The PDK used here is ASAP7 with modified .lib files: the timing, capacitance and power values were changed, while the .lef, .gds and wire RC files are unchanged. All results below are for the modified .lib, and differ from what the original PDK gives.

==> config.mk <==
export PLATFORM = asap7
export DESIGN_NAME = rx_sram_wr
export DESIGN_NICKNAME = d
export VERILOG_FILES = /design/src/rtl/rx_sram_wr.sv
export SDC_FILE = /design/constraint.sdc
export NUM_CORES = 1
export LEC_CHECK = 0
export BUFFER_PORTS_ARGS = -buffer_cell BUFx2_ASAP7_75t_R
export CAP_MARGIN = 5
export CORE_ASPECT_RATIO = 1.2
export CORE_MARGIN = 1.2
export CORE_UTILIZATION = 35
export CORNER = WC
export CTS_CLUSTER_DIAMETER = 25
export DETAILED_ROUTE_END_ITERATION = 8
export PLACE_DENSITY = 0.59
export REMOVE_ABC_BUFFERS = 1
export SLEW_MARGIN = 10
export SYNTH_ARGS = -nofsm -noshare
export SYNTH_HDL_FRONTEND = slang
export SYNTH_SLANG_ARGS = --single-unit
export WC_NLDM_LIB_FILES = /design/modified/asap7sc7p5t_AO_RVT_SS_nldm_211120.lib /design/modified/asap7sc7p5t_INVBUF_RVT_SS_nldm_220122.lib /design/modified/asap7sc7p5t_OA_RVT_SS_nldm_211120.lib /design/modified/asap7sc7p5t_SIMPLE_RVT_SS_nldm_211120.lib /design/modified/asap7sc7p5t_SEQ_RVT_SS_nldm_220123.lib
==> constraint.sdc <==
# times in ps, capacitances in fF
create_clock -name clk -period 1450 [get_ports clk]
set_input_delay 435 -clock clk [delete_from_list [all_inputs] [get_ports clk]]
set_output_delay 435 -clock clk [all_outputs]
set_load 3 [all_outputs]
==> src/rtl/rx_sram_wr.sv <==
// rx_sram_wr: writes the MAC RX byte stream into a circular SRAM packet
// buffer through port 0 and publishes completed good frames as
// {start address, length} descriptors through a small FIFO. Frames that are
// errored, truncated by a new sof, overflow the ring, or find the FIFO full
// are rolled back by rewinding the write pointer.
module rx_sram_wr #(
  parameter int ADDR_W     = 10,
  parameter int DESC_DEPTH = 4
) (
  input  logic              clk,
  input  logic              rst_n,
  input  logic              rx_valid,
  input  logic [7:0]        rx_data,
  input  logic              rx_sof,
  input  logic              rx_eof,
  input  logic              rx_err,
  input  logic [ADDR_W-1:0] rd_ptr,
  output logic              sram_csb0,
  output logic              sram_web0,
  output logic              sram_wmask0,
  output logic [ADDR_W-1:0] sram_addr0,
  output logic [7:0]        sram_din0,
  output logic              frm_valid,
  input  logic              frm_ready,
  output logic [ADDR_W-1:0] frm_addr,
  output logic [ADDR_W:0]   frm_len,
  output logic [15:0]       drop_cnt
);

  localparam int IDX_W = (DESC_DEPTH > 1) ? $clog2(DESC_DEPTH) : 1;
  localparam int CNT_W = IDX_W + 1;

  typedef enum logic [1:0] {IDLE, RECV, DROP} state_t;

  state_t              state;
  logic [ADDR_W-1:0]   wr_ptr;
  logic [ADDR_W-1:0]   base_ptr;
  logic [ADDR_W:0]     len;

  // Descriptor FIFO storage and bookkeeping
  logic [ADDR_W-1:0]   fifo_addr [DESC_DEPTH];
  logic [ADDR_W:0]     fifo_len  [DESC_DEPTH];
  logic [IDX_W-1:0]    fifo_wr_idx;
  logic [IDX_W-1:0]    fifo_rd_idx;
  logic [CNT_W-1:0]    fifo_cnt;

  // Commit pipeline: descriptor is pushed one edge after the eof byte
  logic                vld_p1;
  logic [ADDR_W-1:0]   desc_addr_p1;
  logic [ADDR_W:0]     desc_len_p1;

  // Per-byte decode
  logic                in_recv;
  logic                accept;
  logic                abort;
  logic [ADDR_W-1:0]   eff_base;
  logic [ADDR_W-1:0]   eff_wr;
  logic [ADDR_W:0]     eff_len;
  logic [ADDR_W:0]     len_next;
  logic [ADDR_W-1:0]   space;
  logic                no_space;
  logic [CNT_W-1:0]    fifo_cnt_eff;
  logic                fifo_full;
  logic                wr_en;
  logic                commit;
  logic                frame_drop;
  logic [1:0]          drop_inc;
  logic                pop;

  function automatic logic [15:0] sat_add16(input logic [15:0] a, input logic [1:0] b);
    logic [16:0] s;
    s = {1'b0, a} + 17'(b);
    return s[16] ? 16'hFFFF : s[15:0];
  endfunction

  assign sram_wmask0 = 1'b1;
  assign frm_valid   = (fifo_cnt != '0);
  assign pop         = frm_valid && frm_ready;
  assign frm_addr    = frm_valid ? fifo_addr[fifo_rd_idx] : '0;
  assign frm_len     = frm_valid ? fifo_len[fifo_rd_idx]  : '0;

  // Decode the current byte: which frame it belongs to, where it lands, and its fate.
  // A sof inside RECV restarts at the old base, so the aborted bytes are overwritten.
  always_comb begin
    in_recv      = (state == RECV);
    accept       = rx_valid && (rx_sof || in_recv);
    abort        = rx_valid && rx_sof && in_recv;
    eff_base     = in_recv ? base_ptr : wr_ptr;
    eff_wr       = (in_recv && !rx_sof) ? wr_ptr : eff_base;
    eff_len      = rx_sof ? '0 : len;
    len_next     = eff_len + (ADDR_W+1)'(1);
    space        = rd_ptr - eff_wr - ADDR_W'(1);
    no_space     = (space == '0);
    // Occupancy as it will stand after this edge, counting the in-flight push and a pop
    fifo_cnt_eff = fifo_cnt + CNT_W'(vld_p1) - CNT_W'(pop);
    fifo_full    = (fifo_cnt_eff >= CNT_W'(DESC_DEPTH));
    wr_en        = accept && !no_space;
    commit       = wr_en && rx_eof && !rx_err && !fifo_full;
    frame_drop   = accept && (no_space || (rx_eof && (rx_err || fifo_full)));
    drop_inc     = 2'(abort) + 2'(frame_drop);
  end

  // Frame FSM with pointer bookkeeping and the registered SRAM write port
  always_ff @(posedge clk or negedge rst_n) begin
    if (!rst_n) begin
      state      <= IDLE;
      wr_ptr     <= '0;
      base_ptr   <= '0;
      len        <= '0;
      sram_csb0  <= 1'b1;
      sram_web0  <= 1'b1;
      sram_addr0 <= '0;
      sram_din0  <= '0;
    end else begin
      sram_csb0 <= !wr_en;
      sram_web0 <= !wr_en;
      if (wr_en) begin
        sram_addr0 <= eff_wr;
        sram_din0  <= rx_data;
      end
      if (accept) begin
        base_ptr <= eff_base;
        if (no_space) begin
          wr_ptr <= eff_base;
          len    <= '0;
          state  <= rx_eof ? IDLE : DROP;
        end else if (rx_eof) begin
          wr_ptr <= commit ? (eff_wr + ADDR_W'(1)) : eff_base;
          len    <= '0;
          state  <= IDLE;
        end else begin
          wr_ptr <= eff_wr + ADDR_W'(1);
          len    <= len_next;
          state  <= RECV;
        end
      end else if (rx_valid && rx_eof && (state == DROP)) begin
        state <= IDLE;
      end
    end
  end

  // Commit stage valid
  always_ff @(posedge clk or negedge rst_n) begin
    if (!rst_n) vld_p1 <= 1'b0;
    else        vld_p1 <= commit;
  end

  // ---- p1: descriptor captured at the eof edge, pushed on the next edge ----
  always_ff @(posedge clk) begin
    if (commit) begin
      desc_addr_p1 <= eff_base;
      desc_len_p1  <= len_next;
    end
  end

  // Descriptor FIFO storage; reads are gated by frm_valid so no reset is needed
  always_ff @(posedge clk) begin
    if (vld_p1) begin
      fifo_addr[fifo_wr_idx] <= desc_addr_p1;
      fifo_len[fifo_wr_idx]  <= desc_len_p1;
    end
  end

  // Descriptor FIFO pointers and occupancy; simultaneous push and pop allowed
  always_ff @(posedge clk or negedge rst_n) begin
    if (!rst_n) begin
      fifo_wr_idx <= '0;
      fifo_rd_idx <= '0;
      fifo_cnt    <= '0;
    end else begin
      if (vld_p1) fifo_wr_idx <= fifo_wr_idx + IDX_W'(1);
      if (pop)    fifo_rd_idx <= fifo_rd_idx + IDX_W'(1);
      fifo_cnt <= fifo_cnt + CNT_W'(vld_p1) - CNT_W'(pop);
    end
  end

  // Saturating dropped-frame counter; an abort and a drop can land on one byte
  always_ff @(posedge clk or negedge rst_n) begin
    if (!rst_n) drop_cnt <= '0;
    else        drop_cnt <= sat_add16(drop_cnt, drop_inc);
  end

endmodule
==> asap7_excerpts/config.mk <==
# From asap7/config.mk (excerpt)
# A value set with ?= is a default, which the design's own settings replace.
export DONT_USE_CELLS          = *x1p*_ASAP7* *xp*_ASAP7*
export DONT_USE_CELLS          += SDF* ICG*
export MIN_ROUTING_LAYER       ?= M2
export MIN_CLK_ROUTING_LAYER   ?= M4
export MAX_ROUTING_LAYER       ?= M7
==> asap7_excerpts/tech.lef <==
# From asap7/lef/asap7_tech_1x_201209.lef (excerpt)
LAYER M2
  TYPE ROUTING ;
  DIRECTION HORIZONTAL ;
  WIDTH 0.018 ;
  PITCH 0.045 0.036 ;
END M2
LAYER M3
  TYPE ROUTING ;
  DIRECTION VERTICAL ;
  PITCH 0.036 ;
  WIDTH 0.018 ;
END M3
LAYER M4
  TYPE ROUTING ;
  DIRECTION HORIZONTAL ;
  PITCH 0.048 ;
  WIDTH 0.024 ;
END M4
LAYER M5
  TYPE ROUTING ;
  DIRECTION VERTICAL ;
  PITCH 0.048 ;
  WIDTH 0.024 ;
END M5
LAYER M6
  TYPE ROUTING ;
  DIRECTION HORIZONTAL ;
  PITCH 0.064 ;
  WIDTH 0.032 ;
END M6
LAYER M7
  TYPE ROUTING ;
  DIRECTION VERTICAL ;
  PITCH 0.064 ;
  WIDTH 0.032 ;
  TYPE ROUTING ;
  DIRECTION VERTICAL ;
END M7
# From asap7/lef/asap7sc7p5t_28_R_1x_220121a.lef (excerpt)
SITE asap7sc7p5t
  CLASS CORE ;
  SIZE 0.054 BY 0.270 ;
END asap7sc7p5t
==> asap7_excerpts/setRC.tcl <==
# From asap7/setRC.tcl (excerpt)
# kohm/um and fF/um, for estimates until the routed wires are extracted.
set_layer_rc -layer M2 -resistance 4.62311E-02 -capacitance 1.84542E-01
set_layer_rc -layer M3 -resistance 3.63251E-02 -capacitance 1.53955E-01
set_layer_rc -layer M4 -resistance 2.03083E-02 -capacitance 1.89434E-01
set_layer_rc -layer M5 -resistance 1.93005E-02 -capacitance 1.71593E-01
set_layer_rc -layer M6 -resistance 1.18619E-02 -capacitance 1.76146E-01
set_layer_rc -layer M7 -resistance 1.25311E-02 -capacitance 1.47030E-01
set_wire_rc -signal -resistance 3.23151E-02 -capacitance 1.73323E-01
set_wire_rc -clock -resistance 5.13971E-02 -capacitance 1.44549E-01
==> asap7_excerpts/modified/cells.lib <==
/* Modified .lib (not the original ASAP7 values) */
/* Excerpt of the modified library that the flow read. It holds, for a selection of cell families,
   the type with the most total area after synthesis of run 1. It also covers part of the worst
   setup path after synthesis of run 1. Delay tables are given for some arcs of that path, cut to
   the rows and columns near its slews and loads. Of an arc's conditions, only those that set its
   delay on the path are kept. The other tables are samples, cut to their first index points. All
   files have the units and conditions of the first. Other cells, attributes and tables are omitted.
   */
/* /design/modified/asap7sc7p5t_AO_RVT_SS_nldm_211120.lib (modified) */
library (asap7sc7p5t_AO_RVT_SS_nldm_211120) {
  delay_model : table_lookup;
  capacitive_load_unit (1,ff);
  leakage_power_unit : "1pW";
  time_unit : "1ps";
  voltage_unit : "1V";
  input_threshold_pct_fall : 50;
  input_threshold_pct_rise : 50;
  nom_voltage : 0.63;
  output_threshold_pct_fall : 50;
  output_threshold_pct_rise : 50;
  slew_lower_threshold_pct_fall : 10;
  slew_lower_threshold_pct_rise : 10;
  slew_upper_threshold_pct_fall : 90;
  slew_upper_threshold_pct_rise : 90;
  lu_table_template (delay_template_7x7_x1) {
    variable_1 : input_net_transition;
    variable_2 : total_output_net_capacitance;
  }
  cell (AO21x1_ASAP7_75t_R) {
    area : 0.08748;
    leakage_power () {
      value : 909.475;
    }
    pin (Y) {
      direction : output;
      function : "(A1 * A2) + (B)";
      timing () {
        related_pin : "A2";
        timing_sense : positive_unate;
        timing_type : combinational;
        cell_rise (delay_template_7x7_x1) {
          index_1 ("10, 20, 40");
          index_2 ("0.72, 1.44");
          values ( \
            "21.7967, 26.1804", \
            "24.5486, 28.923", \
            "29.2325, 33.6475" \
          );
        }
      }
    }
    pin (A1) {
      direction : input;
      capacitance : 0.432185;
    }
    pin (A2) {
      direction : input;
      capacitance : 0.443732;
    }
    pin (B) {
      direction : input;
      capacitance : 0.444478;
    }
  }
}
/* /design/modified/asap7sc7p5t_INVBUF_RVT_SS_nldm_220122.lib (modified) */
library (asap7sc7p5t_INVBUF_RVT_SS_nldm_211120) {
  lu_table_template (delay_template_7x7_x1) {
    variable_1 : input_net_transition;
    variable_2 : total_output_net_capacitance;
  }
  cell (BUFx2_ASAP7_75t_R) {
    area : 0.0729;
    leakage_power () {
      value : 1169.26;
    }
    pin (Y) {
      direction : output;
      function : "A";
      timing () {
        related_pin : "A";
        timing_sense : positive_unate;
        timing_type : combinational;
        cell_fall (delay_template_7x7_x1) {
          index_1 ("10, 20, 40");
          index_2 ("2.88, 5.76, 11.52");
          values ( \
            "44.5065, 54.8696, 73.8337", \
            "49.2652, 59.6144, 78.6121", \
            "58.4856, 68.7937, 87.5943" \
          );
        }
      }
    }
    pin (A) {
      direction : input;
      capacitance : 0.45585;
    }
  }
  cell (INVx1_ASAP7_75t_R) {
    area : 0.04374;
    leakage_power () {
      value : 516.225;
    }
    pin (Y) {
      direction : output;
      function : "!A";
      timing () {
        related_pin : "A";
        timing_sense : negative_unate;
        timing_type : combinational;
        cell_fall (delay_template_7x7_x1) {
          index_1 ("5, 10");
          index_2 ("0.72, 1.44");
          values ( \
            "10.612, 15.248", \
            "13.1504, 17.6522" \
          );
        }
      }
    }
    pin (A) {
      direction : input;
      capacitance : 0.677156;
    }
  }
}
/* /design/modified/asap7sc7p5t_OA_RVT_SS_nldm_211120.lib (modified) */
library (asap7sc7p5t_OA_RVT_SS_nldm_211120) {
  lu_table_template (delay_template_7x7_x1) {
    variable_1 : input_net_transition;
    variable_2 : total_output_net_capacitance;
  }
  power_lut_template (power_template_7x7_x1) {
    variable_1 : input_transition_time;
    variable_2 : total_output_net_capacitance;
  }
  cell (OA21x2_ASAP7_75t_R) {
    area : 0.10206;
    leakage_power () {
      value : 1222.88;
    }
    pin (Y) {
      direction : output;
      function : "(A1 * B) + (A2 * B)";
      internal_power () {
        related_pin : "B";
        when : "(!A1 * A2)";
        rise_power (power_template_7x7_x1) {
          index_1 ("5, 10, 20");
          index_2 ("1.44, 2.88, 5.76");
          values ( \
            "0.21474, 0.224174, 0.232963", \
            "0.211736, 0.220837, 0.229777", \
            "0.206661, 0.214902, 0.22383" \
          );
        }
      }
    }
    pin (A1) {
      direction : input;
      capacitance : 0.559175;
    }
    pin (A2) {
      direction : input;
      capacitance : 0.591787;
    }
    pin (B) {
      direction : input;
      capacitance : 0.579453;
    }
  }
  cell (OA221x2_ASAP7_75t_R) {
    area : 0.23328;
    pin (Y) {
      direction : output;
      function : "(A1 * B1 * C) + (A1 * B2 * C) + (A2 * B1 * C) + (A2 * B2 * C)";
      timing () {
        related_pin : "A1";
        timing_sense : positive_unate;
        timing_type : combinational;
        when : "(!A2 * B1 * !B2 * C)";
        cell_rise (delay_template_7x7_x1) {
          index_1 ("10, 20, 40");
          index_2 ("1.44, 2.88, 5.76");
          values ( \
            "32.0213, 37.7054, 47.5844", \
            "34.3073, 39.9786, 49.8521", \
            "38.1487, 43.9095, 53.8069" \
          );
        }
      }
    }
    pin (A1) {
      direction : input;
      capacitance : 0.875702;
    }
    pin (A2) {
      direction : input;
      capacitance : 0.940341;
    }
    pin (B1) {
      direction : input;
      capacitance : 0.855748;
    }
    pin (B2) {
      direction : input;
      capacitance : 0.923404;
    }
    pin (C) {
      direction : input;
      capacitance : 0.914915;
    }
  }
}
/* /design/modified/asap7sc7p5t_SIMPLE_RVT_SS_nldm_211120.lib (modified) */
library (asap7sc7p5t_SIMPLE_RVT_SS_nldm_211120) {
  lu_table_template (delay_template_7x7_x1) {
    variable_1 : input_net_transition;
    variable_2 : total_output_net_capacitance;
  }
  power_lut_template (power_template_7x7_x1) {
    variable_1 : input_transition_time;
    variable_2 : total_output_net_capacitance;
  }
  cell (AND2x2_ASAP7_75t_R) {
    area : 0.08748;
    leakage_power () {
      value : 1626.09;
    }
    pin (Y) {
      direction : output;
      function : "(A * B)";
    }
    pin (A) {
      direction : input;
      capacitance : 0.510145;
    }
    pin (B) {
      direction : input;
      capacitance : 0.559042;
    }
  }
  cell (AND3x1_ASAP7_75t_R) {
    area : 0.08748;
    pin (Y) {
      direction : output;
      function : "(A * B * C)";
      timing () {
        related_pin : "C";
        timing_sense : positive_unate;
        timing_type : combinational;
        cell_rise (delay_template_7x7_x1) {
          index_1 ("20, 40");
          index_2 ("0.72, 1.44");
          values ( \
            "31.0905, 35.9627", \
            "34.2241, 39.1152" \
          );
        }
      }
    }
    pin (A) {
      direction : input;
      capacitance : 0.625482;
    }
    pin (B) {
      direction : input;
      capacitance : 0.582692;
    }
    pin (C) {
      direction : input;
      capacitance : 0.581791;
    }
  }
  cell (FAx1_ASAP7_75t_R) {
    area : 0.20412;
    pin (CON) {
      direction : output;
      function : "(!A * !B) + (!A * !CI) + (!B * !CI)";
      timing () {
        related_pin : "CI";
        timing_sense : negative_unate;
        timing_type : combinational;
        when : "(A * !B)";
        cell_fall (delay_template_7x7_x1) {
          index_1 ("10, 20");
          index_2 ("0.72, 1.44, 2.88");
          values ( \
            "30.2665, 39.4087, 57.4694", \
            "34.8338, 43.9134, 61.9762" \
          );
        }
      }
    }
    pin (SN) {
      direction : output;
      function : "(A * B * !CI) + (A * !B * CI) + (!A * B * CI) + (!A * !B * !CI)";
    }
    pin (A) {
      direction : input;
      capacitance : 1.46284;
    }
    pin (B) {
      direction : input;
      capacitance : 1.6006;
    }
    pin (CI) {
      direction : input;
      capacitance : 1.21461;
    }
  }
  cell (MAJx2_ASAP7_75t_R) {
    area : 0.13122;
    leakage_power () {
      value : 1829.64;
    }
    pin (Y) {
      direction : output;
      function : "(A * B) + (A * C) + (B * C)";
    }
    pin (A) {
      direction : input;
      capacitance : 0.483616;
    }
    pin (B) {
      direction : input;
      capacitance : 0.91022;
    }
    pin (C) {
      direction : input;
      capacitance : 0.76788;
    }
  }
  cell (NAND2x1_ASAP7_75t_R) {
    area : 0.08748;
    leakage_power () {
      value : 775.124;
    }
    pin (Y) {
      direction : output;
      function : "(!A) + (!B)";
      timing () {
        related_pin : "B";
        timing_sense : negative_unate;
        timing_type : combinational;
        cell_rise (delay_template_7x7_x1) {
          index_1 ("20, 40, 80");
          index_2 ("0.72, 1.44");
          values ( \
            "19.8292, 25.2213", \
            "26.1092, 33.2081", \
            "34.7736, 44.4228" \
          );
        }
      }
      internal_power () {
        related_pin : "B";
        rise_power (power_template_7x7_x1) {
          index_1 ("5, 10");
          index_2 ("0.72, 1.44");
          values ( \
            "0.235348, 0.242709", \
            "0.225682, 0.234899" \
          );
        }
      }
    }
    pin (A) {
      direction : input;
      capacitance : 0.943397;
    }
    pin (B) {
      direction : input;
      capacitance : 0.942933;
    }
  }
  cell (NOR2x1_ASAP7_75t_R) {
    area : 0.08748;
    leakage_power () {
      value : 797.993;
    }
    pin (Y) {
      direction : output;
      function : "(!A * !B)";
      timing () {
        related_pin : "A";
        timing_sense : negative_unate;
        timing_type : combinational;
        cell_rise (delay_template_7x7_x1) {
          index_1 ("5, 10, 20");
          index_2 ("0.72, 1.44");
          values ( \
            "16.4547, 21.9419", \
            "18.3806, 23.9085", \
            "21.7146, 27.2837" \
          );
        }
      }
    }
    pin (A) {
      direction : input;
      capacitance : 1.16585;
    }
    pin (B) {
      direction : input;
      capacitance : 1.18501;
    }
  }
  cell (OR3x1_ASAP7_75t_R) {
    area : 0.08748;
    leakage_power () {
      value : 997.444;
    }
    pin (Y) {
      direction : output;
      function : "(A) + (B) + (C)";
      timing () {
        related_pin : "A";
        timing_sense : positive_unate;
        timing_type : combinational;
        cell_fall (delay_template_7x7_x1) {
          index_1 ("80, 160");
          index_2 ("1.44, 2.88");
          values ( \
            "69.2722, 79.2405", \
            "83.3795, 93.6292" \
          );
        }
      }
    }
    pin (A) {
      direction : input;
      capacitance : 0.505245;
    }
    pin (B) {
      direction : input;
      capacitance : 0.470031;
    }
    pin (C) {
      direction : input;
      capacitance : 0.47051;
    }
  }
  cell (TIEHIx1_ASAP7_75t_R) {
    area : 0.04374;
    leakage_power () {
      value : 1.19623;
    }
    pin (H) {
      direction : output;
      function : "1";
    }
  }
  cell (XNOR2x2_ASAP7_75t_R) {
    area : 0.16038;
    leakage_power () {
      value : 2886.36;
    }
    pin (Y) {
      direction : output;
      function : "(A * B) + (!A * !B)";
    }
    pin (A) {
      direction : input;
      capacitance : 0.75784;
    }
    pin (B) {
      direction : input;
      capacitance : 0.721384;
    }
  }
  cell (XOR2x2_ASAP7_75t_R) {
    area : 0.16038;
    pin (Y) {
      direction : output;
      function : "(A * !B) + (!A * B)";
      timing () {
        related_pin : "B";
        timing_sense : negative_unate;
        timing_type : combinational;
        when : "A";
        cell_rise (delay_template_7x7_x1) {
          index_1 ("40, 80, 160");
          index_2 ("2.88, 5.76");
          values ( \
            "73.1489, 84.6006", \
            "84.1265, 95.598", \
            "99.7507, 111.202" \
          );
        }
      }
    }
    pin (A) {
      direction : input;
      capacitance : 0.711694;
    }
    pin (B) {
      direction : input;
      capacitance : 0.756971;
    }
  }
}
/* /design/modified/asap7sc7p5t_SEQ_RVT_SS_nldm_220123.lib (modified) */
library (asap7sc7p5t_SEQ_RVT_SS_nldm_220123) {
  lu_table_template (delay_template_7x7) {
    variable_1 : input_net_transition;
    variable_2 : total_output_net_capacitance;
  }
  power_lut_template (passive_power_template_7x1) {
    variable_1 : input_transition_time;
  }
  cell (DFFHQNx1_ASAP7_75t_R) {
    area : 0.2916;
    leakage_power () {
      value : 2014.87;
    }
    pin (QN) {
      direction : output;
      function : "IQN";
      timing () {
        related_pin : "CLK";
        timing_sense : non_unate;
        timing_type : rising_edge;
        cell_rise (delay_template_7x7) {
          index_1 ("5, 10, 20");
          index_2 ("0.72, 1.44");
          values ( \
            "65.4488, 72.708", \
            "67.1655, 74.4197", \
            "70.6617, 77.9112" \
          );
        }
      }
    }
    pin (CLK) {
      direction : input;
      capacitance : 0.56723;
      internal_power () {
        when : "(!D * !QN)";
        fall_power (passive_power_template_7x1) {
          index_1 ("5, 10");
          values ( \
            "0.609258, 0.606419" \
          );
        }
      }
    }
    pin (D) {
      direction : input;
      capacitance : 0.666402;
    }
    ff (IQN,IQNN) {
      clocked_on : "CLK";
      next_state : "!D";
    }
  }
}
The following results are with the modified .lib, not the original.
# The excerpt's cells in the synthesized netlist of run 1
[synth_cells_by_type]
columns = ["lib_cell", "count", "area_um2"]
rows = [
  ["DFFHQNx1", 105, 30.618],
  ["NAND2x1", 151, 13.209],
  ["OA21x2", 126, 12.860],
  ["BUFx2", 85, 6.196],
  ["INVx1", 128, 5.599],
  ["AO21x1", 53, 4.636],
  ["AND2x2", 47, 4.112],
  ["XNOR2x2", 18, 2.887],
  ["OR3x1", 31, 2.712],
  ["NOR2x1", 24, 2.100],
  ["AND3x1", 20, 1.750],
  ["XOR2x2", 8, 1.283],
  ["MAJx2", 4, 0.525],
  ["OA221x2", 2, 0.467],
  ["FAx1", 2, 0.408],
  ["TIEHIx1", 1, 0.044],
  ["other types (28)", 326, 59.836],
  ["total", 1131, 149.241],
]

# Cell delays on the worst setup path before layout of run 1
# No wires, ideal clock.
[synth_path_start]
path_kind = "input-to-reg"
input_arrival_ps = 435.0
[synth_path_arcs]
columns = ["lib_cell", "pins", "edge_in_out", "input_transition_ps", "output_load_fF", "arc_delay_ps"]
rows = [
  ["INVx1", "A -> Y", "rise -> fall", 0.0, 1.38, 12.5],
  ["BUFx2", "A -> Y", "fall -> fall", 20.8, 5.64, 59.6],
  ["OA31x2", "A3 -> Y", "fall -> fall", 45.8, 2.54, 49.2],
  ["OR2x2", "B -> Y", "fall -> fall", 25.3, 0.46, 39.8],
  ["BUFx2", "A -> Y", "fall -> fall", 13.8, 5.55, 55.9],
  ["XOR2x2", "B -> Y", "fall -> rise", 45.2, 3.10, 75.4],
  ["AND3x1", "C -> Y", "rise -> rise", 35.3, 0.44, 31.6],
  ["AO21x1", "A2 -> Y", "rise -> rise", 13.9, 0.88, 23.8],
  ["OA221x2", "A1 -> Y", "rise -> rise", 16.6, 1.37, 33.3],
  ["AND2x2", "A -> Y", "rise -> rise", 17.8, 0.87, 24.5],
  ["OA21x2", "A1 -> Y", "rise -> rise", 12.2, 1.21, 30.6],
  ["FAx1", "CI -> CON", "rise -> fall", 17.4, 2.33, 53.9],
  ["OR3x1", "A -> Y", "fall -> fall", 100.4, 2.29, 78.8],
  ["OR3x1", "C -> Y", "fall -> fall", 39.2, 2.50, 66.9],
  ["OR3x1", "C -> Y", "fall -> fall", 39.6, 2.76, 68.7],
  ["OR2x2", "B -> Y", "fall -> fall", 42.3, 0.46, 45.4],
  ["BUFx2", "A -> Y", "fall -> fall", 14.9, 6.54, 59.8],
  ["OR3x1", "C -> Y", "fall -> fall", 51.4, 1.37, 61.2],
  ["NAND2x1", "B -> Y", "fall -> rise", 28.7, 0.44, 20.2],
  ["AO21x1", "A2 -> Y", "rise -> rise", 30.1, 0.67, 26.6],
]
[synth_capture]
t_arrival_ps = 1352.8
required_time_ps = 1417.4
slack_ps = 64.6

The following results are with the modified .lib, not the original.
==> impl_metrics.csv, run 1 <==
group,metric,value,unit
pwr,powerDensity,5270,mW/mm2
global_route,track_usage,6.87,%
pwr,sequentialPowerShare,35.8,%
global_route,first_global_vias,9115,
cells_and_area,antennaDiodeCount,0,
cells_and_area,mostFrequentLayoutCells,"NAND2x1 (151), INVx1 (126), OA21x2 (126), DFFHQNx1 (105), BUFx2 (83)",
detailed_routing,drt_pass1_iterations,4,
detailed_routing,via_count,9891,
critical_path,cp.arrival,1380,ps
synth,synth_area,149,um2
clock_network,cts_tree,"built",
floorplanning,die_w,21.3,um
detailed_routing,post_drt_wl_per_cell,2.13,um
place,hpwl,2090,um
pwr,swShare,27.5,%
cells_and_area,layout.cells.non_filler,1406,
critical_path,cp_max_fo,11,
detailed_routing,drtIter0Drc,219,
floorplanning,die_h,25.0,um
place,io_buffers,82,
timing,worst_pin_slew,263,ps
floorplanning,core.rowCount,83,
hold_path,hold_depth,1,
pwr,p_comb_share,42.6,%
cells_and_area,syn2layout_area_growth,10.2,%
pwr,fin_total_pwr,868,uW
critical_path,crit_path_start_kind,"primary input",
cells_and_area,seqCellArea,59.4,um2
floorplanning,coreArea,421,um2
pwr,vdd.ir_drop.worst,1780,uV
place,place_inst,1375,
timing,fmax,0.785,GHz
cells_and_area,nets,1255,
flow_run,cap_violations,0,
detailed_routing,drc,0,
floorplanning,ios,84,
critical_path,worst_setup_path_end_kind,"flip-flop",
floorplanning,dieArea,532,um2
critical_path,r2r-end,"drop_cnt[15]",
pwr,power.internal,628,uW
hold_path,hold_path.class,"flip-flop to flip-flop",
synth,synth-seq-area-share,39.8,%
cells_and_area,drive_above_1_share,37.0,%
clock_network,postCtsHoldBufs,0,
pwr,p_clk_share,21.6,%
global_route,grt_pass1_wl,4730,um
hold_path,hold-path-endpoint,"fifo_addr[2][7]",
detailed_routing,vias_per_cell,7.03,
critical_path,crit_required,1557,ps
run_status,outcome,"complete, no violations",
timing,rsz0062_at_grt,"false",
cells_and_area,fillCellCount,2102,
cells_and_area,layout_commonest_cell,"NAND2x1",
detailed_routing,routed_wl,2990,um
timing,finalCritPeriodShare,87.8,%
clock_network,worstSkewPairLatency,153,ps
detailed_routing,antenna_left,0,
critical_path,r2r-start,"state[1]",
clock_network,cts.sinks,181,
clock_network,post-cts-setup-buffers,0,
cells_and_area,multi_input_area,76.2,um2
clock_network,htree_levels,4,
synth,avgSynthCellArea,0.132,um2
critical_path,r2r_setup_slack,328,ps
global_route,grt_overflow,0,
clock_network,path_clk_slew,29,ps
place,place.gp.congestion,0.553,
global_route,grt_max_degree,75,
pwr,leakage,1.11,uW
synth,syn_inst,1131,
place,dpl_cell_area,157,um2
timing,period_minus_slack,1273,ps
synth,yosys_warnings,1,
hold_path,holdCritStartpoint,"fifo_addr[2][7]",
clock_network,root_buffer,"BUFx8",
timing,maxSlewHeadroom,17.7,%
pwr,switchingPower,239,uW
timing,setup_viol,0,
clock_network,cts_made_buffers,17,
synth,ys_seq_elements,181,
clock_network,clockBufferDepth,2,
synth,ys_types,44,
timing,hold_viol_final,0,
cells_and_area,fin_area,164,um2
clock_network,cts_resized,0,
critical_path,ff2ff_path_depth,17,
floorplanning,start_util,35.4,%
critical_path,critPathKind,"primary input to flip-flop",
timing,clock-skew-final,13.0,ps
timing,drv_slew,0,
==> per-stage QoR <==
step	hold WS, ps	setup slack [ps]	utilization (%)	TNS (ps)
after floorplan	71.7	-165	-	-2252
after global placement	73.5	34.6	37.4	0
after detailed placement	74.0	33.7	37.4	0
after CTS	74.0	181	39.1	0
after global routing	75.8	141	39.1	0
final	73.0	177	39.1	0
==> sequential cells by signal (all words and copies together), names as in the netlist <==
register and count:
wr_ptr 10, fifo_rd_idx 2, sram_din0 8, desc_addr_p1 10, fifo_cnt 3, sram_addr0 10, drop_cnt 16, sram_web0 1
vld_p1 1, fifo_wr_idx 2, state 2, fifo_len 44, fifo_addr 40, base_ptr 10, len 11, desc_len_p1 11
==> power by group through the flow <==
stage | clock, uW | combinational (uW) | sequential [uW]
4_1_cts | 190 | 373 | 311
3_5_place_dp | 0 | 372 | 316
5_1_grt | 194 | 387 | 314
3_3_place_gp | 0 | 371 | 316
2_1_floorplan | 0 | 298 | 318
6_report | 188 | 369 | 311
==> Yosys cell counts, drive strengths merged <==
| cell | instances | share of area, % |
|---|---|---|
| AO22 | 4 | 0.35 |
| AO21 | 56 | 3.3 |
| DFFHQN | 105 | 21 |
| DFFASRHQN | 76 | 19 |
| MAJ | 4 | 0.35 |
| OA22 | 6 | 0.59 |
| OA33 | 1 | 0.098 |
| NAND2 | 151 | 8.9 |
| OA21 | 126 | 8.6 |
| AND5 | 6 | 0.47 |
| OR5 | 4 | 0.31 |
| OA211 | 61 | 4.8 |
| AOI211 | 3 | 0.35 |
| BUF | 99 | 5.3 |
| AND3 | 20 | 1.2 |
| INV | 131 | 3.9 |
| OR2 | 26 | 1.5 |
| AND4 | 17 | 1.2 |
| OA31 | 7 | 1.0 |
| OR4 | 11 | 0.75 |
| AOI21 | 36 | 2.8 |
| AO221 | 5 | 0.49 |
| TIEHI | 1 | 0.029 |
| NOR3 | 5 | 0.54 |
| AO31 | 11 | 1.7 |
| OA221 | 2 | 0.31 |
| NOR2 | 24 | 1.4 |
| OAI22 | 7 | 0.68 |
| XNOR2 | 19 | 2.1 |
| AO32 | 5 | 0.39 |
| NAND3 | 1 | 0.11 |
| AO211 | 1 | 0.16 |
| AND2 | 47 | 2.8 |
| OR3 | 31 | 1.8 |
| XOR2 | 8 | 0.86 |
| OAI21 | 12 | 0.94 |
| FA | 2 | 0.27 |
==> worst max-delay path: stages <==
cell,delay [ps]
BUFx2,38
INVx2,35
OR3x1,91
AO21x1,62
MAJx2,81
NOR3x1,33
XOR2x2,64
OA221x2,34
AND2x2,28
OA21x2,34
FAx1,40
OR3x1,73
OR3x1,58
OR3x1,69
OR3x1,67
OR2x2,56
OR3x1,55
NAND2x1,22
==> worst max-delay path by stage <==
stage	from	cells past startpoint	end	slack, ps
after floorplan	rx_sof	12	desc_len_p1[7]	-165
after global placement	rx_sof	19	drop_cnt[15]	35
after detailed placement	rx_sof	19	drop_cnt[15]	34
after CTS	rx_sof	19	drop_cnt[15]	181
after global routing	rx_sof	18	drop_cnt[15]	141
final	rx_sof	18	drop_cnt[15]	177
==> layer usage <==
layer	GRT usage (%)	vias up	wire length, um
M1	-	3900	-
M2	15.2	5540	1200
M3	14.4	388	1520
M4	1.88	63	195
M5	1.88	0	77
M6	0	0	0
M7	0	-	0
==> area by class of cell <==
class | count | area share, %
inverters | 131 | 3.53
multi-input cells | 719 | 46.3
clock buffers | 23 | 3.85
tie cells | 77 | 2.05
repair buffers | 101 | 4.78
clock inverters | 8 | 0.434
flip-flops and latches | 181 | 36.1
well taps | 166 | 2.94
==> kinds of logic after synthesis <==
| logic type | count (synthesis) | share of synthesized area, % |
|---|---|---|
| adder cells (fa/ha/maj) | 6 | 0.625 |
| buffers and inverters | 230 | 9.13 |
| AO/OA/AOI/OAI | 343 | 26.6 |
| AND/OR/NAND/NOR | 343 | 20.9 |
| flip-flops | 181 | 39.8 |
| other | 1 | 0.0293 |
| XOR/XNOR | 27 | 2.91 |
Power figures use the tool's default switching activity.
==> run 2, diff against run 1 <==
Settings changed: ABC_AREA set to 1, TNS_END_PERCENT set to 10.
The following results are with the modified .lib, not the original.
==> impl_metrics.csv, run 2 <==
group,metric,value,unit
run_status,outcome,"complete, no violations",
synth,ys_types,32,
clock_network,path_clk_slew,28,ps
floorplanning,core.rowCount,80,
synth,synth-main-ff-cell,"DFFHQNx1",
cells_and_area,syn2layout_area_growth,12.0,%
cells_and_area,mostFrequentLayoutCells,"AO21x1 (258), INVx1 (141), NOR2x1 (125), DFFHQNx1 (105), BUFx2 (81)",
pwr,powerDensity,4900,mW/mm2
cells_and_area,regMostFlops,"fifo_len",
timing,hold_viol_final,0,
clock_network,postCtsHoldBufs,0,
timing,drv_slew,0,
timing,fin_hold_ws,76.8,ps
synth,yosys.area.top_type,"DFFHQNx1",
critical_path,cp_slowest_cell,"INVx1",
critical_path,worst_setup_path_end_kind,"flip-flop",
timing,rsz0062_at_grt,"false",
critical_path,cp_max_fo,19,
clock_network,cts_tree,"built",
clock_network,cts_resized,0,
clock_network,htree_levels,4,
floorplanning,ios,84,
floorplanning,coreArea,393,um2
hold_path,hold_path.class,"flip-flop to flip-flop",
clock_network,post-cts-setup-buffers,0,
global_route,grt_max_degree,44,
timing,finalSetupTns,0,ps
cells_and_area,nets,1243,
place,place.gp.congestion,0.533,
place,hpwl,1920,um
hold_path,holdCritStartpoint,"desc_addr_p1[9]",
critical_path,cp-startpoint,"rx_sof",
critical_path,path_cells,"BUFx2, BUFx6f, AOI21x1, AO21x1, NAND2x1, AOI22x1, INVx1, OAI21x1, XOR2x2, AOI211x1, AND2x2, OA21x2, FAx1, NOR2x1, AND2x2, AND3x1, AND3x1, AND3x1, AND3x1, AND3x1, INVx1, NAND2x1",
timing,finalCritPeriodShare,90.1,%
clock_network,root_buffer,"BUFx8",
cells_and_area,largest_register_ffs,44,
cells_and_area,fillCellCount,2028,
cells_and_area,layout.cells.non_filler,1388,
synth,synth_area,140,um2
critical_path,path_buf_inv,4,
global_route,grt_pass1_wl,4410,um
timing,period_minus_slack,1306,ps
timing,fmax,0.766,GHz
detailed_routing,antenna_left,0,
clock_network,cts.sinks,181,
synth,synth-seq-area-share,42.5,%
pwr,vdd.ir_drop.worst,1290,uV
floorplanning,die_w,20.7,um
cells_and_area,reg.largest.list,"fifo_len: 44 flops, fifo_addr: 40 flops, drop_cnt: 16 flops",
synth,yosysMostFrequentCell,"AO21x1",
pwr,leakage,1.02,uW
floorplanning,dieArea,502,um2
synth,ys_seq_elements,181,
critical_path,crit_top_cell,"AND3x1",
place,place_inst,1357,
flow_run,cap_violations,0,
detailed_routing,drtIter0Drc,230,
synth,synth_common_cells,"AO21x1 (258), INVx1 (145), NOR2x1 (125)",
place,io_buffers,82,
critical_path,crit_path_start_kind,"primary input",
timing,clock-skew-final,13.4,ps
detailed_routing,post_drt_wl_per_cell,1.96,um
critical_path,critPathKind,"primary input to flip-flop",
critical_path,cp.arrival,1405,ps
clock_network,clockBufferDepth,2,
global_route,grt_overflow,0,
detailed_routing,routed_wl,2720,um
global_route,track_usage,6.68,%
critical_path,slowest_delay,94,ps
detailed_routing,drc,0,
synth,synth.area.top_cells,"DFFHQNx1 (22%), DFFASRHQNx1 (21%), AO21x1 (16%)",
cells_and_area,fin_area,157,um2
global_route,first_global_vias,8867,
pwr,fin_total_pwr,768,uW
critical_path,r2r-start,"state[1]",
detailed_routing,drt_pass1_iterations,4,
floorplanning,die_h,24.3,um
timing,worst_pin_slew,257,ps
synth,syn_inst,1097,
cells_and_area,antennaDiodeCount,0,
synth,avgSynthCellArea,0.128,um2
critical_path,critPathTopFamily,"simple AND/OR/NAND/NOR gates",
synth,yosys_warnings,1,
detailed_routing,vias_per_cell,6.66,
cells_and_area,drive_above_1_share,17.4,%
timing,maxSlewHeadroom,19.7,%
critical_path,crit_required,1550,ps
detailed_routing,via_count,9242,
floorplanning,start_util,35.6,%
timing,setup_viol,0,
cells_and_area,layout_commonest_cell,"AO21x1",
clock_network,worstSkewPairLatency,154,ps
clock_network,cts_made_buffers,17,
synth,synthArstFlopShare,42.0,%
place,dpl_cell_area,150,um2
synth,yosys.area.top_type_share,21.9,%
[run 2: final timing paths]
path	endpoint	slack [ps]	depth (start not counted)
hold / removal	desc_addr_p1[9]	77	1
setup reg to reg	drop_cnt[0]	296	20
hold reg to reg	desc_addr_p1[9]	77	1
max in group asynchronous	fifo_rd_idx[1]	940	2
min in group asynchronous	sram_addr0[1]	314	1
setup / recovery	drop_cnt[0]	144	22
[run 2: final cells by class]
class | instances | area, um2 | area share (%)
Tie cell | 77 | 3.37 | 2.15
Clock inverter | 11 | 1.08 | 0.688
Sequential cell | 181 | 59.4 | 37.9
Multi-Input combinational cell | 689 | 67.9 | 43.3
Inverter | 148 | 6.59 | 4.20
Clock buffer | 20 | 5.77 | 3.68
Timing Repair Buffer | 102 | 7.95 | 5.07
Tap cell | 160 | 4.67 | 2.98
[run 2: cell families (layout without fill, tap and decap cells)]
kind of cell               after synthesis  count (layout)  share of synthesized area (%)
xor gates and xnor gates                29              29                           3.32
buffers and inverters                  226             281                           8.98
and+or+nand+nor                        260             260                           16.5
adders and majority gates                2               2                          0.292
DFF                                    181             181                           42.5
AOI/OAI and AO/OA                      398             398                           28.4
other                                    1              77                         0.0312
[run 2: worst register-to-register path, stage delays in order (launching register included)]
cell	delay (ps)
DFFASRHQNx1	170
AND2x4	77
INVx1	76
AO21x1	62
AO21x1	49
XOR2x2	61
INVx1	25
NAND2x1	19
AOI211x1	24
AND2x2	32
OA21x2	33
FAx1	47
NOR2x1	59
AND2x2	45
AND3x1	36
AND3x1	36
AND3x1	36
AND3x1	43
AND3x1	48
INVx1	95
NAND2x1	51
[run 2: metrics by stage]
stage               setup slack (ps)  util, %
finish                           144     39.9
detailed placement              1.26     38.1
global placement                17.0     38.1
global route                    96.2     39.9
CTS                              143     39.9
floorplan                       73.3        -
[run 2: where the power goes]
part | internal, uW | total [uW] | leakage [uW] | switching [uW]
logic | 179 | 320 | 0.614 | 140
clock network | 123 | 177 | 0.0874 | 53.7
registers | 242 | 271 | 0.318 | 29.0
[run 2: per-layer routing]
metal | routed length (um) | up-vias | share of wire [%] | GRT usage (%)
M6 | 0 | 0 | 0 | 0
M5 | 54 | 2 | 2.0 | 1.67
M1 | - | 3744 | - | -
M4 | 179 | 47 | 6.6 | 1.89
M2 | 1150 | 5130 | 42 | 15.3
M7 | 0 | - | 0 | 0
M3 | 1330 | 319 | 49 | 13.7
